<file path="src/rtl/disp_7seg_pkg.sv">
// Segment patterns shared by the display blocks. Bit order is a..g, MSB to LSB.
// Native encoding is active-low: a 0 bit lights its segment.
package disp_7seg_pkg;

    localparam logic [6:0] SEG_0    = 7'b0000001;
    localparam logic [6:0] SEG_1    = 7'b1001111;
    localparam logic [6:0] SEG_2    = 7'b0010010;
    localparam logic [6:0] SEG_3    = 7'b0000110;
    localparam logic [6:0] SEG_4    = 7'b1001100;
    localparam logic [6:0] SEG_5    = 7'b0100100;
    localparam logic [6:0] SEG_6    = 7'b0100000;
    localparam logic [6:0] SEG_7    = 7'b0001111;
    localparam logic [6:0] SEG_8    = 7'b0000000;
    localparam logic [6:0] SEG_9    = 7'b0000100;
    localparam logic [6:0] SEG_A    = 7'b0001000;
    localparam logic [6:0] SEG_B    = 7'b1100000;
    localparam logic [6:0] SEG_C    = 7'b0110001;
    localparam logic [6:0] SEG_D    = 7'b1000010;
    localparam logic [6:0] SEG_E    = 7'b0110000;
    localparam logic [6:0] SEG_F    = 7'b0111000;
    localparam logic [6:0] SEG_DASH = 7'b1111110;
    localparam logic [6:0] SEG_OFF  = 7'b1111111;

endpackage

</file>
<file path="src/rtl/seg7_decode.sv">
// Nibble to native 7-segment pattern; hex_mode=0 shows a dash for 10..15.
// Latency: combinational. Backpressure: none.
// Flow: pure function of its inputs, no handshake.
module seg7_decode
    import disp_7seg_pkg::*;
(
    input  logic [3:0] nibble,
    input  logic       hex_mode,
    output logic [6:0] pattern
);

    always_comb begin
        pattern = SEG_OFF;
        case (nibble)
            4'h0: pattern = SEG_0;
            4'h1: pattern = SEG_1;
            4'h2: pattern = SEG_2;
            4'h3: pattern = SEG_3;
            4'h4: pattern = SEG_4;
            4'h5: pattern = SEG_5;
            4'h6: pattern = SEG_6;
            4'h7: pattern = SEG_7;
            4'h8: pattern = SEG_8;
            4'h9: pattern = SEG_9;
            4'hA: pattern = hex_mode ? SEG_A : SEG_DASH;
            4'hB: pattern = hex_mode ? SEG_B : SEG_DASH;
            4'hC: pattern = hex_mode ? SEG_C : SEG_DASH;
            4'hD: pattern = hex_mode ? SEG_D : SEG_DASH;
            4'hE: pattern = hex_mode ? SEG_E : SEG_DASH;
            4'hF: pattern = hex_mode ? SEG_F : SEG_DASH;
        endcase
    end

endmodule

</file>
<file path="src/rtl/disp_7seg_mux.sv">
// Multiplexed 7-seg driver with PWM brightness; DISP_7SEG_MUX_LZB_EN blanks leading zeros.
// Latency: outputs registered one cycle after counter state. Backpressure: en=0 blanks and freezes.
// val_in is sampled into a shadow once per frame, so a frame never shows torn data.
module disp_7seg_mux
    import disp_7seg_pkg::*;
#(
    parameter int NUM_DIGITS = 4,
    parameter int PRESCALE   = 1000
) (
    input  logic                    clk,
    input  logic                    rst,
    input  logic                    en,
    input  logic [NUM_DIGITS*4-1:0] val_in,
    input  logic                    hex_mode,
    input  logic [2:0]              bright,
    input  logic                    seg_inv,
    output logic [6:0]              seg_out,
    output logic [NUM_DIGITS-1:0]   dig_sel,
    output logic                    frame_tick
);

    localparam int DW = (NUM_DIGITS > 1) ? $clog2(NUM_DIGITS) : 1;
    localparam int PW = (PRESCALE > 1) ? $clog2(PRESCALE) : 1;
    localparam logic [PW-1:0] PRESC_LAST = PW'(PRESCALE - 1);
    localparam logic [DW-1:0] DIG_LAST   = DW'(NUM_DIGITS - 1);

    logic [PW-1:0]           presc_q;
    logic [2:0]              phase_q;
    logic [DW-1:0]           dig_q;
    logic [NUM_DIGITS*4-1:0] shadow_q;
    logic                    loaded_q;
    logic [6:0]              seg_nat_q;
    logic [NUM_DIGITS-1:0]   dig_sel_q;
    logic                    frame_tick_q;

    logic                    run;
    logic                    presc_wrap;
    logic                    phase_wrap;
    logic                    frame_wrap;
    logic [3:0]              cur_nib;
    logic                    cur_blank;
    logic [NUM_DIGITS-1:0]   lz_mask;
    logic [6:0]              dec_pat;

    // The first cycle after reset only loads the shadow, so digit 0 never shows stale data.
    assign run        = en & loaded_q;
    assign presc_wrap = (presc_q == PRESC_LAST);
    assign phase_wrap = presc_wrap && (phase_q == 3'd7);
    assign frame_wrap = run && phase_wrap && (dig_q == DIG_LAST);

`ifdef DISP_7SEG_MUX_LZB_EN
    logic zero_run;

    // Blank each zero nibble in the unbroken run from the top digit; digit 0 always shows.
    always_comb begin
        lz_mask  = '0;
        zero_run = 1'b1;
        for (int i = NUM_DIGITS - 1; i > 0; i--) begin
            zero_run   = zero_run && (shadow_q[i*4 +: 4] == 4'h0);
            lz_mask[i] = zero_run;
        end
    end
`else
    assign lz_mask = '0;
`endif

    always_comb begin
        cur_nib   = 4'h0;
        cur_blank = 1'b0;
        for (int i = 0; i < NUM_DIGITS; i++) begin
            if (dig_q == DW'(i)) begin
                cur_nib   = shadow_q[i*4 +: 4];
                cur_blank = lz_mask[i];
            end
        end
    end

    seg7_decode u_decode (
        .nibble   (cur_nib),
        .hex_mode (hex_mode),
        .pattern  (dec_pat)
    );

    always_ff @(posedge clk or posedge rst) begin
        if (rst) begin
            presc_q  <= '0;
            phase_q  <= 3'd0;
            dig_q    <= '0;
            shadow_q <= '0;
            loaded_q <= 1'b0;
        end else begin
            if (!loaded_q) begin
                loaded_q <= 1'b1;
                shadow_q <= val_in;
            end else if (frame_wrap) begin
                shadow_q <= val_in;
            end
            if (run) begin
                presc_q <= presc_wrap ? '0 : presc_q + PW'(1);
                if (presc_wrap) begin
                    phase_q <= phase_q + 3'd1;
                end
                if (phase_wrap) begin
                    dig_q <= (dig_q == DIG_LAST) ? '0 : dig_q + DW'(1);
                end
            end
        end
    end

    always_ff @(posedge clk or posedge rst) begin
        if (rst) begin
            seg_nat_q    <= SEG_OFF;
            dig_sel_q    <= '0;
            frame_tick_q <= 1'b0;
        end else begin
            frame_tick_q <= frame_wrap;
            if (run) begin
                dig_sel_q <= NUM_DIGITS'(1) << dig_q;
                seg_nat_q <= ((phase_q <= bright) && !cur_blank) ? dec_pat : SEG_OFF;
            end else begin
                dig_sel_q <= '0;
                seg_nat_q <= SEG_OFF;
            end
        end
    end

    // Polarity is applied after the register so the reset value tracks seg_inv.
    assign seg_out    = seg_nat_q ^ {7{seg_inv}};
    assign dig_sel    = dig_sel_q;
    assign frame_tick = frame_tick_q;

endmodule

</file>
<file path="config.mk">
export PLATFORM = asap7
export DESIGN_NAME = disp_7seg_mux
export DESIGN_NICKNAME = d
export VERILOG_FILES = /design/src/rtl/disp_7seg_pkg.sv /design/src/rtl/seg7_decode.sv /design/src/rtl/disp_7seg_mux.sv
export SDC_FILE = /design/constraint.sdc
export NUM_CORES = 1
export LEC_CHECK = 0
export ABC_AREA = 0
export BUFFER_PORTS_ARGS = -buffer_cell BUFx2_ASAP7_75t_R
export CORE_MARGIN = 2.5
export CORE_UTILIZATION = 35
export CORNER = TC
export CTS_BUF_LIST = BUFx4_ASAP7_75t_R BUFx8_ASAP7_75t_R
export DETAILED_ROUTE_END_ITERATION = 10
export SLEW_MARGIN = 40
export SYNTH_ARGS = -nofsm -noshare
export SYNTH_HDL_FRONTEND = slang
export SYNTH_SLANG_ARGS = --single-unit
export TNS_END_PERCENT = 10
</file>
<file path="constraint.sdc">
# times in ps, capacitances in fF
create_clock -name clk -period 372 [get_ports clk]
set_input_delay 74.4 -clock clk [delete_from_list [all_inputs] [get_ports clk]]
set_output_delay 74.4 -clock clk [all_outputs]
set_load 5 [all_outputs]
</file>
## After elaboration in Yosys (flattened, before gate mapping)

Cells that the tools add are included.

| operators by class | value |
|---|---|
| $add $sub $neg | 3 |
| $lt $le $gt $ge | 1 |
| eq/ne operators | 21 |
| shifts and indexed selects | 1 |
| muxes and demuxes | 18 |
| bitwise logic cells | 2 |
| reduce and logical (&&, ||, !) cells | 7 |

Operators with widths:

| kind | count |
|---|---|
| case mux 7 bit (16 select lines) | 1 |
| 2-to-1 mux 7 bit | 6 |
| == test 4 bit (second input constant) | 8 |
| 2-to-1 mux 16 bit | 2 |
| 2-to-1 mux 4 bit | 5 |
| == test 4 x 3 -> 1 bit (second input constant) | 4 |
| adder 10 x 1 -> 10 bit (second input constant) | 1 |
| == test 10 bit (second input constant) | 1 |
| 2-to-1 mux 10 bit | 1 |
| == test 4 x 2 -> 1 bit (second input constant) | 2 |
| bitwise XOR 7 bit | 1 |
| 2-to-1 mux 6 bit | 1 |
| 2-to-1 mux 5 bit | 1 |
| == test 2 bit (second input constant) | 2 |
| == test 4 x 1 -> 1 bit (second input constant) | 1 |
| zero test 4 bit | 1 |
| AND reduction 2 bit | 2 |
| << shifter 1 x 2 -> 4 bit (first input constant) | 1 |
| adder 3 x 1 -> 3 bit (second input constant) | 1 |
| == test 3 bit (second input constant) | 1 |
| <= comparator 3 bit | 1 |
| logical AND 1 bit | 3 |
| adder 2 x 1 -> 2 bit (second input constant) | 1 |
| == test 2 x 1 -> 1 bit (second input constant) | 1 |
| 4 further kinds | 4 |

| storage, ports and cells | value |
|---|---|
| register bits after elaboration | 44 |
| input port bits | 24 |
| output and inout bits | 12 |
| word-level logic and storage cells | 61 |

## Longest topological paths before layout

Gate-level depths: netlist of the first run.

| logic depth | value |
|---|---|
| word-level depth | 9 |
| depth in mapped cells | 6 |
| depth with buffers taken out | 5 |

## Modules after synthesis

From an unflattened synthesis of the first run, not the netlist that was laid out.

| second synthesis, totals | value |
|---|---|
| cells, all modules | 235 |
| area total of the unflattened synthesis | 37.310 um^2 |

By module, submodules not included:

| module | instances | cells each | area an instance (um^2) | sequential area each (um^2) |
|---|---|---|---|---|
| disp_7seg_mux | 1 | 194 | 32.411 | 16.680 |
| seg7_decode | 1 | 41 | 4.899 | 0.000 |

## Least setup slack after synthesis of the first run

Ideal clock, no wire load.

| timing | value |
|---|---|
| kind | register to register |
| start point | reg presc_q[5] |
| end point | reg shadow_q[0] |
| setup time | 18.8 ps |
| arrival time | 267.3 ps |
| required time | 353.2 ps |
| setup slack | 85.9 ps |
| stages on the path, launching flop included | 7 |
| buffers on the path | 1 |
| cell sequence | DFFASRHQNx1 OR3x1 OR4x1 OR4x1 NOR2x2 BUFx4f OA22x2 |

| between the ends | value |
|---|---|
| longest elaborated chain between the ends | 5 |

RTL lines:

| what | RTL line | RTL |
|---|---|---|
| start: declaration | disp_7seg_mux.sv:27 | `logic [PW-1:0] presc_q;` |
| start signal: assignment | disp_7seg_mux.sv:99 | `presc_q <= presc_wrap ? '0 : presc_q + PW'(1);` |
| == test 10 bit | disp_7seg_mux.sv:47 | `assign presc_wrap = (presc_q == PRESC_LAST);` |
| logical AND 1 bit | disp_7seg_mux.sv:48 | `assign phase_wrap = presc_wrap && (phase_q == 3'd7);` |
| logical AND 1 bit (2 in a row) | disp_7seg_mux.sv:49 | `assign frame_wrap = run && phase_wrap && (dig_q == DIG_LAST);` |
| inequality test 2 x 1 -> 1 bit (no line) | -- |  |
| end signal: assignment | disp_7seg_mux.sv:94 | `shadow_q <= val_in;` |
| end signal: assignment | disp_7seg_mux.sv:96 | `shadow_q <= val_in;` |
| end: declaration | disp_7seg_mux.sv:30 | `logic [NUM_DIGITS*4-1:0] shadow_q;` |

No other way between the ends.
A chain may end at the register's enable or synchronous reset.

## Worst setup path in the final report of the first run

| timing | value |
|---|---|
| start point | reg presc_q[5] |
| end point | reg shadow_q[8] |

The elaborated chain is that of the path after synthesis.

==> out/metrics.cfg, run 1 <==
[cts]
holdBufCountCts=0
cts_buffers=5
cts_max_path_buffers=2
root_buffer=BUFx4
htree_levels=2
post_cts_resized=0
cts_setup_buffers=0
cts_tree=built
worstSkewPairLatency_ps=59
clock_sinks=44
clk_pin_slew_worst_paths_ps=28

[grt]
gr-usage-all-layers=0.0349
grt_pass1_vias=2179
grt_pass1_wl_um=1120
gr-total-overflow=0
grt_max_degree=30

[yosys]
yosys_warnings=1
synth_area_leader_cell=DFFASRHQNx1
yosys-top-cells-area=DFFASRHQNx1, OA22x2, NAND2x1
synth_area_per_cell_um2=0.166
synth_ff_type=DFFASRHQNx1
syn_area_um2=38.4
synth-seq-cells=44
synthDistinctLibCells=35
async_reset_ff_frac=1.00
synth_most_common_cell=DFFASRHQNx1
synth_cells=231
synthTopCellsByCount=DFFASRHQNx1, NAND2x1, AND2x2
synth_top_area_frac=0.434
ys_seq_area_frac=0.434

[final_layout]
drive_above_1_share=0.442
diodes=0
fin_nets=335
final_cells=388
synthToLayoutAreaGrowth_pct=18.1

[setup_path]
cp_max_fo=16
cp-end-kind=flip-flop
crit_top_cell=OR4x1
path_delay_family=simple AND/OR/NAND/NOR gates
path_cells=OR3x1 -> OR4x1 -> OR4x1 -> NOR2x2 -> OA22x2
max_stage_delay_ps=74
path_class=flip-flop to flip-flop
cp_slowest_cell=DFFASRHQNx1
cp_data_required_time_ps=414
cp.arrival_ps=341
start_kind=flip-flop
path_buf_inv=0

[place]
placed_cells=380
dp_hpwl_um=545
io_buffers=35
place_congestion=0.540

[floorplan]
die_h_um=15.5
die_area_um2=239
initial_core_util=0.359
num_rows=38
core_um2=107
die_w_um=15.5
ios=36

[routing]
ant_nets=0
vias_per_cell=6.14
drt_first_iter_violations=58
wl_per_cell_um=1.78
vias=2382
routed_wl_um=689
drc=0
first_pass_iters=2

[min_path]
hold_path.class=input pin to asynchronous set/reset pin

[sta]
fmax_mhz=3350
period_needed_ps=299
worst_pin_slew_ps=99.1
setup_violations=0
rsz0062_at_grt=false
finalSetupTns_ps=0
maxSlewHeadroom=0.690
hold_violations=0
clock_skew_ps=4.00
slew_viol_final=0
period_share=0.803

[power]
swShare=0.346
p_clk_frac=0.232
power.leakage_nw=27.4
peakVddDrop_mv=2.93
power_w=0.000346
p_int_w=0.000226
power_frac_comb=0.303
seq_power_share=0.465
p_sw_w=0.000120
powerDensity_nw_per_um2=7630

[job]
cap_violations=0

[status]
status=finished clean

==> final timing paths <==
kind | from | end | slack (ps) | depth (start not counted)
setup reg to reg | presc_q[5]$_DFFE_PP0P_ | shadow_q[8]$_DFFE_PP0P_ | 73 | 5
setup / recovery | presc_q[5]$_DFFE_PP0P_ | shadow_q[8]$_DFFE_PP0P_ | 73 | 5
min in group clk | val_in[12] | shadow_q[12]$_DFFE_PP0P_ | 34 | 2
hold reg to reg | presc_q[2]$_DFFE_PP0P_ | presc_q[2]$_DFFE_PP0P_ | 74 | 1
hold / removal | rst | presc_q[2]$_DFFE_PP0P_ | 24 | 2
max in group asynchronous | rst | shadow_q[9]$_DFFE_PP0P_ | 253 | 3
==> worst reg2reg max path, delay by kind of cell, from the launching register on <==
kind | cells | stage delay, ps
AOI/OAI and AO/OA | 1 | 35
DFF | 1 | 74
and+or+nand+nor | 4 | 173
==> sequential cells by signal, indices dropped and copies added (netlist names) <==
register,cells
phase_q,3
dig_sel,4
presc_q,10
loaded_q,1
shadow_q,16
frame_tick,1
dig_q,2
seg_nat_q,7
==> cell families (layout without fill, tap and decap cells) <==
kind of cell,count (synthesis),after routing,synth area share
flip-flops,44,44,0.434
other,1,45,0.00114
buffers and inverters,24,61,0.0402
AO/OA/AOI/OAI,69,69,0.269
XOR/XNOR,19,19,0.0793
AND/OR/NAND/NOR,74,74,0.176
==> power by group through the flow <==
stage	Sequential (W)	Clock, W	Combinational [W]
floorplan	0.000162	0	0.0000913
global placement	0.000164	0	0.000104
detailed placement	0.000165	0	0.000105
CTS	0.000161	0.0000824	0.000105
global route	0.000163	0.0000863	0.000110
finish	0.000161	0.0000803	0.000105
==> per-layer routing <==
layer | vias to the layer above | wire (um) | global-route usage | share of wire
M1 | 941 | - | - | -
M2 | 1320 | 298 | 0.0816 | 0.43
M3 | 103 | 303 | 0.0616 | 0.44
M4 | 18 | 63 | 0.0160 | 0.091
M5 | 0 | 24 | 0.0120 | 0.035
M6 | 0 | 0 | 0 | 0
M7 | - | 0 | 0 | 0
==> layout by cell type, fill, tap and decap left out, drive strengths merged, types with 7 or more instances in the layout <==
cell type,instances
TIEHI,45
DFFASRHQN,44
BUF,44
NAND2,23
AND2,19
OA22,17
INV,17
XNOR2,10
XOR2,9
OR3,9
OA211,8
AOI211,8
AO211,8
OR2,7
OAI21,7
==> through the flow <==
| step | cell area, um^2 | utilization | hold slack [ps] | worst slack [ps] |
|---|---|---|---|---|
| final | 45.3 | 0.424 | 24.2 | 73.2 |
| after global routing | 45.3 | 0.424 | 24.2 | 63.3 |
| after CTS | 45.3 | 0.424 | 24.8 | 73.9 |
| after detailed placement | 44.6 | 0.417 | 74.3 | 79.5 |
| after global placement | 44.6 | 0.417 | 74.3 | 83.9 |
| after floorplan | 40.3 | - | 70.3 | 85.9 |
==> area by class of cell <==
class,instances,area (um^2)
Clock buffer,5,0.510
Clock inverter,3,0.277
Fill cell,541,61.6
Inverter,14,0.656
Multi-Input combinational cell,162,20.1
Sequential cell,44,16.7
Tap cell,76,2.22
Tie cell,45,1.97
Timing Repair Buffer,39,2.90
Power figures use the tool's default switching activity.
==> run 2, diff against run 1 <==
- clock period: 372 -> 245 ps (I/O delays scaled with it)
==> run 2 against run 1 <==
Net effect:
- the run now ends with setup timing unresolved
- largest power group unchanged
- register-to-register slack worse by 100 ps
- cell area is 10% higher
- critical endpoint is now seg_nat_q[5]$_DFF_PP1_
- cell count is 11% higher
- die area stayed put
==> out/metrics.cfg, run 2 (synthesis results as in run 1) <==
[place]
dp_hpwl_um=587  ; +7.7%
io_buffers=35  ; unchanged
placed_area_um2=48.3  ; +8.4%
pre_cts_slack_ps=-31.6  ; -111 ps
place_congestion=0.544  ; +0.87%

[routing]
wl_per_cell_um=1.70  ; -4.2%
vias=2592  ; +8.8%
routed_wl_um=733  ; +6.4%
drc=0  ; unchanged
vias_per_cell=6.01  ; -2.0%
first_pass_iters=3  ; +1
ant_nets=0  ; unchanged
drt_first_iter_violations=62  ; +6.9%

[grt]
gr-usage-all-layers=0.0368  ; +0.00192
grt_pass1_wl_um=1180  ; +4.8%
grt_pass1_vias=2323  ; +6.6%
grt_max_degree=34  ; +13%
gr-total-overflow=0  ; unchanged

[cts]
clk_pin_slew_worst_paths_ps=25  ; -4 ps
clock_sinks=44  ; unchanged
cts_max_path_buffers=2  ; unchanged
root_buffer=BUFx4
htree_levels=2  ; unchanged
cts_tree=built
cts_buffers=5  ; unchanged
worstSkewPairLatency_ps=56  ; -2 ps

[setup_path]
cp_max_fo=9  ; -7
regToRegStartpoint=dig_q[1]$_DFFE_PP0P_
regToRegEndpoint=seg_nat_q[5]$_DFF_PP1_
path_cells=BUFx6f -> AND2x2 -> AO211x2 -> OA211x2 -> OA33x2 -> AO31x2
reg2regPathDepth=6  ; +1
start_kind=flip-flop
cp_slowest_cell=DFFASRHQNx1
regToRegSetupSlack_ps=-29  ; -103 ps
max_stage_delay_ps=75  ; about the same
cp_data_required_time_ps=296  ; -118 ps
cp.arrival_ps=326  ; -15 ps
path_class=flip-flop to flip-flop
cp-end-kind=flip-flop

[sta]
slew_viol_final=0  ; unchanged
worst_pin_slew_ps=67.6  ; -31.5 ps
worst_slack_ps=-29.3  ; -103 ps
period_share=1.12  ; +0.317
clock_skew_ps=4.31  ; +0.313 ps
hold_violations=0  ; unchanged
setup_violations=30  ; +30
fmax_mhz=3650  ; +8.9%
maxSlewHeadroom=0.789  ; +0.0984
period_needed_ps=274  ; -24.4 ps
rsz0062_at_grt=true

[status]
violations=setup timing
status=finished with violations

[final_layout]
diodes=0  ; unchanged
reg.largest.list=shadow_q: 16 flops, presc_q: 10 flops, seg_nat_q: 7 flops
regMostFlops=shadow_q
fin_nets=379  ; +13%
final_area_um2=50.1  ; +10%
largest_reg_flops=16  ; unchanged
synthToLayoutAreaGrowth_pct=30.4
layout_commonest_cell=TIEHIx1
drive_above_1_share=0.524  ; +0.0816
final_cell_mix=TIEHIx1, DFFASRHQNx1, BUFx2, BUFx3, NAND2x1

[power]
powerDensity_nw_per_um2=11600  ; +52%
power_w=0.000579  ; +67%
power.leakage_nw=34.1  ; +25%
peakVddDrop_mv=5.56  ; +90%

[min_path]
whs_endpoint=shadow_q[12]$_DFFE_PP0P_
worstHoldPathCells=2
min_from=val_in[12]
hold_path.class=input pin to flip-flop

[floorplan]
initial_core_util=0.359  ; unchanged
core_um2=107  ; unchanged
die_area_um2=239  ; unchanged
ios=36  ; unchanged
num_rows=38  ; unchanged
die_w_um=15.5  ; unchanged
die_h_um=15.5  ; unchanged

[job]
cap_violations=0  ; unchanged

run 2: cell types whose count changed in the layout (fill, tap and decap cells not counted), moves of 2 or more:
cell,before,now
NAND2x1,23,21
NAND2x2,0,2
BUFx6f,0,9
BUFx8,0,2
BUFx3,4,36
run 2: worst max-delay path, delay by kind of cell, from the launching register on:
kind / cells / cell delay (ps)
AO/OA/AOI/OAI: 4 / 139
flip-flops: 1 / 75
AND/OR/NAND/NOR: 1 / 22
buffers and inverters: 1 / 30
run 2: stage by stage:
step | hold slack [ps] | utilization | TNS, ps | cells
6_report | 12.0 | 0.468 | -654 | 431
5_1_grt | 10.4 | 0.468 | -864 | 431
4_1_cts | 12.1 | 0.467 | -728 | 430
3_5_place_dp | 63.3 | 0.452 | -742 | 419
3_3_place_gp | 63.0 | 0.452 | -676 | 419
2_1_floorplan | 59.8 | - | -739 | 275
run 2: layout make-up:
cell class	instances	area [um^2]
clock buffers	7	0.860
fillers	560	56.9
inverters	14	0.656
multi-input cells	164	20.6
flip-flops and latches	44	16.7
well taps	76	2.22
tie cells	45	1.97
repair buffers	81	7.09
run 2: power by group:
part / switching (W) / internal, W / total, W
Combinational: 0.0000936 / 0.000122 / 0.000215
Sequential: 0.0000205 / 0.000216 / 0.000236
Clock: 0.0000627 / 0.0000643 / 0.000127
Total: 0.000177 / 0.000402 / 0.000579
run 2: per-layer routing:
layer | vias to the layer above | wire length [um] | part of all wire | track usage
M1 | 1031 | - | - | -
M2 | 1442 | 328 | 0.45 | 0.0891
M3 | 110 | 319 | 0.44 | 0.0638
M4 | 9 | 64 | 0.087 | 0.0172
M5 | 0 | 21 | 0.029 | 0.0107
M6 | 0 | 0 | 0 | 0
M7 | - | 0 | 0 | 0
run 2: how the worst max path moves through the flow:
stage / start / endpoint / cells past startpoint
floorplan: presc_q[5]$_DFFE_PP0P_ / shadow_q[0]$_DFFE_PP0P_ / 6
global placement: presc_q[6]$_DFFE_PP0P_ / shadow_q[5]$_DFFE_PP0P_ / 5
detailed placement: presc_q[6]$_DFFE_PP0P_ / shadow_q[5]$_DFFE_PP0P_ / 5
CTS: presc_q[2]$_DFFE_PP0P_ / shadow_q[5]$_DFFE_PP0P_ / 5
global route: presc_q[2]$_DFFE_PP0P_ / shadow_q[2]$_DFFE_PP0P_ / 5
finish: dig_q[1]$_DFFE_PP0P_ / seg_nat_q[5]$_DFF_PP1_ / 6
run 2: timing repair:
item,4_1_cts,5_1_grt
setup buffers,1,1
gates cloned,2,0
setup endpoints to repair,31,34
pin swaps,19,15
hold buffers,1,0
hold endpoints to repair,1,0
gates resized for setup,10,1
==> run 3, diff against run 2 <==
- BUFFER_PORTS_ARGS: -buffer_cell BUFx2_ASAP7_75t_R -> unset
- DONT_BUFFER_PORTS: unset -> 1
==> run 3 against run 2 <==
Net effect:
- the flow still finishes with violations (setup timing)
- sequential power is essentially flat
- utilization shrank 0.054 points
- routed wire length grew 5.0%
- clock-buffer cell count shrank 2
- clock skew shrank 0.40 ps
- cell count shrank 0.23%
- hold slack lost 5.4 ps
- largest cell class unchanged
- global-route usage grew 0.13 points
- largest power group unchanged
- critical path depth is the same
- critical endpoint unchanged
- first-iteration DRC count grew 24%
- via count shrank 0.19%
==> out/metrics.cfg, run 3 (synthesis results as in run 1) <==
[grt]
gr-max-usage-layer=M2
grt_pass1_vias=2392  ; +3.0%
grt_pass1_wl_um=1200  ; +2.1%
grt_max_degree=34  ; unchanged
m3_usage=0.0706  ; +0.00673
gr-usage-m4=0.0134  ; -0.00372
gr-usage-all-layers=0.0381  ; +0.00134
gr-total-overflow=0  ; unchanged
grt_use_m2=0.0888  ; -0.000284

[place]
placed_area_um2=45.6  ; -5.6%
pre_cts_slack_ps=-30.5  ; +1.04 ps
dp_hpwl_um=599  ; +2.0%
place_congestion=0.540  ; -0.81%
io_buffers=0  ; -100%

[cts]
cts_buffers=5  ; unchanged
htree_levels=2  ; unchanged
worstSkewPairLatency_ps=58  ; +2 ps
cts_tree=built
root_buffer=BUFx4
cts_max_path_buffers=2  ; unchanged
clk_pin_slew_worst_paths_ps=27  ; +2 ps
clock_sinks=44  ; unchanged

[sta]
worst_slack_ps=-29.8  ; -0.472 ps
holdWs_ps=6.55  ; -5.41 ps
clock_skew_ps=3.91  ; -0.397 ps
maxSlewHeadroom=0.639  ; -0.149
rsz0062_at_grt=true
slew_viol_final=0  ; unchanged
period_needed_ps=275  ; +0.472 ps
fmax_mhz=3640  ; -0.17%
period_share=1.12  ; +0.00193
worst_pin_slew_ps=115  ; +47.7 ps
setup_violations=30  ; unchanged
hold_violations=0  ; unchanged

[final_layout]
fillers=523  ; -6.6%
synthToLayoutAreaGrowth_pct=30.2
diodes=0  ; unchanged
regMostFlops=shadow_q
final_util=0.468  ; -0.000545
layout_commonest_cell=BUFx3
final_area_um2=50.0  ; -0.12%
largest_reg_flops=16  ; unchanged
reg.largest.list=shadow_q: 16 flops, presc_q: 10 flops, seg_nat_q: 7 flops
fin_nets=377  ; -0.53%
drive_above_1_share=0.517  ; -0.00699
final_cell_mix=BUFx3, TIEHIx1, DFFASRHQNx1

[floorplan]
core_um2=107  ; unchanged
num_rows=38  ; unchanged
die_area_um2=239  ; unchanged
ios=36  ; unchanged
initial_core_util=0.359  ; unchanged
die_h_um=15.5  ; unchanged
die_w_um=15.5  ; unchanged

[setup_path]
path_class=flip-flop to flip-flop
cp.arrival_ps=330  ; +4 ps
cp_data_required_time_ps=300  ; +4 ps
cp-end-kind=flip-flop
start_kind=flip-flop
cp_max_fo=7  ; -2

[routing]
ant_nets=0  ; unchanged
routed_wl_um=770  ; +5.0%
drt_first_iter_violations=77  ; +24%
vias=2587  ; -0.19%
drc=0  ; unchanged
wl_per_cell_um=1.79  ; +5.3%
first_pass_iters=4  ; +1
vias_per_cell=6.02  ; about the same

[status]
violations=setup timing
status=finished with violations

[power]
peakVddDrop_mv=5.11  ; -8.2%
power.leakage_nw=34.0  ; -0.49%
powerDensity_nw_per_um2=11700  ; +1.2%

[job]
cap_violations=0  ; unchanged

[min_path]
hold_path.class=input pin to flip-flop

run 3: path summary, 6_finish.rpt:
path / slack, ps / end / from / cells after the start
hold reg to reg: 73 / presc_q[9]$_DFFE_PP0P_ / presc_q[9]$_DFFE_PP0P_ / 1
max in group asynchronous: 143 / shadow_q[10]$_DFFE_PP0P_ / rst / 4
setup reg to reg: -30 / seg_nat_q[5]$_DFF_PP1_ / dig_q[1]$_DFFE_PP0P_ / 6
min in group asynchronous: 16 / seg_nat_q[4]$_DFF_PP1_ / rst / 3
hold / removal: 7 / seg_nat_q[2]$_DFF_PP1_ / hex_mode / 3
setup / recovery: -30 / seg_nat_q[5]$_DFF_PP1_ / dig_q[1]$_DFFE_PP0P_ / 6
run 3: stage by stage:
stage	power [W]	instances	setup TNS [ps]
global route	0.000607	430	-868
CTS	0.000576	422	-690
floorplan	0.000385	275	-739
finish	0.000585	430	-669
global placement	0.000438	385	-648
detailed placement	0.000440	385	-711
run 3: power by group:
group | switching (W) | internal, W | total (W)
clock | 0.0000748 | 0.0000438 | 0.000119
combinational | 0.0000964 | 0.000134 | 0.000231
sequential | 0.0000205 | 0.000216 | 0.000236
run 3: per-layer routing:
layer | part of all wire | vias to the layer above | routed length (um)
M5 | 0.029 | 0 | 22
M6 | 0 | 0 | 0
M3 | 0.46 | 111 | 353
M7 | 0 | - | 0
M4 | 0.083 | 11 | 64
M1 | - | 1028 | -
M2 | 0.43 | 1437 | 330
run 3: final cells by class:
cell class | instances | area, um^2 | share of cell area
multi-input cells | 164 | 20.8 | 0.416
inverters | 14 | 0.685 | 0.0137
repair inverters | 1 | 0.0583 | 0.00117
tie cells | 45 | 1.97 | 0.0394
clock buffers | 5 | 0.510 | 0.0102
flip-flops and latches | 44 | 16.7 | 0.334
well taps | 76 | 2.22 | 0.0443
repair buffers | 78 | 6.79 | 0.136
clock inverters | 3 | 0.277 | 0.00554
run 3: what timing repair did:
| item | CTS | global route |
|---|---|---|
| endpoints found under the setup margin | 31 | 32 |
| gates resized for setup | 10 | 5 |
| pin swaps | 25 | 14 |
| endpoints found under the hold margin | 30 | 1 |
| cloned | 3 | 1 |
| hold buffers | 20 | 1 |
| setup buffers | 6 | 6 |
run 3: worst max-delay path, cell delays in order (launching register included):
cell and delay (ps):
DFFASRHQNx1 75, BUFx3 33, AND2x2 25, AO211x2 33, OA211x2 40, OA33x2 42
AO31x2 21
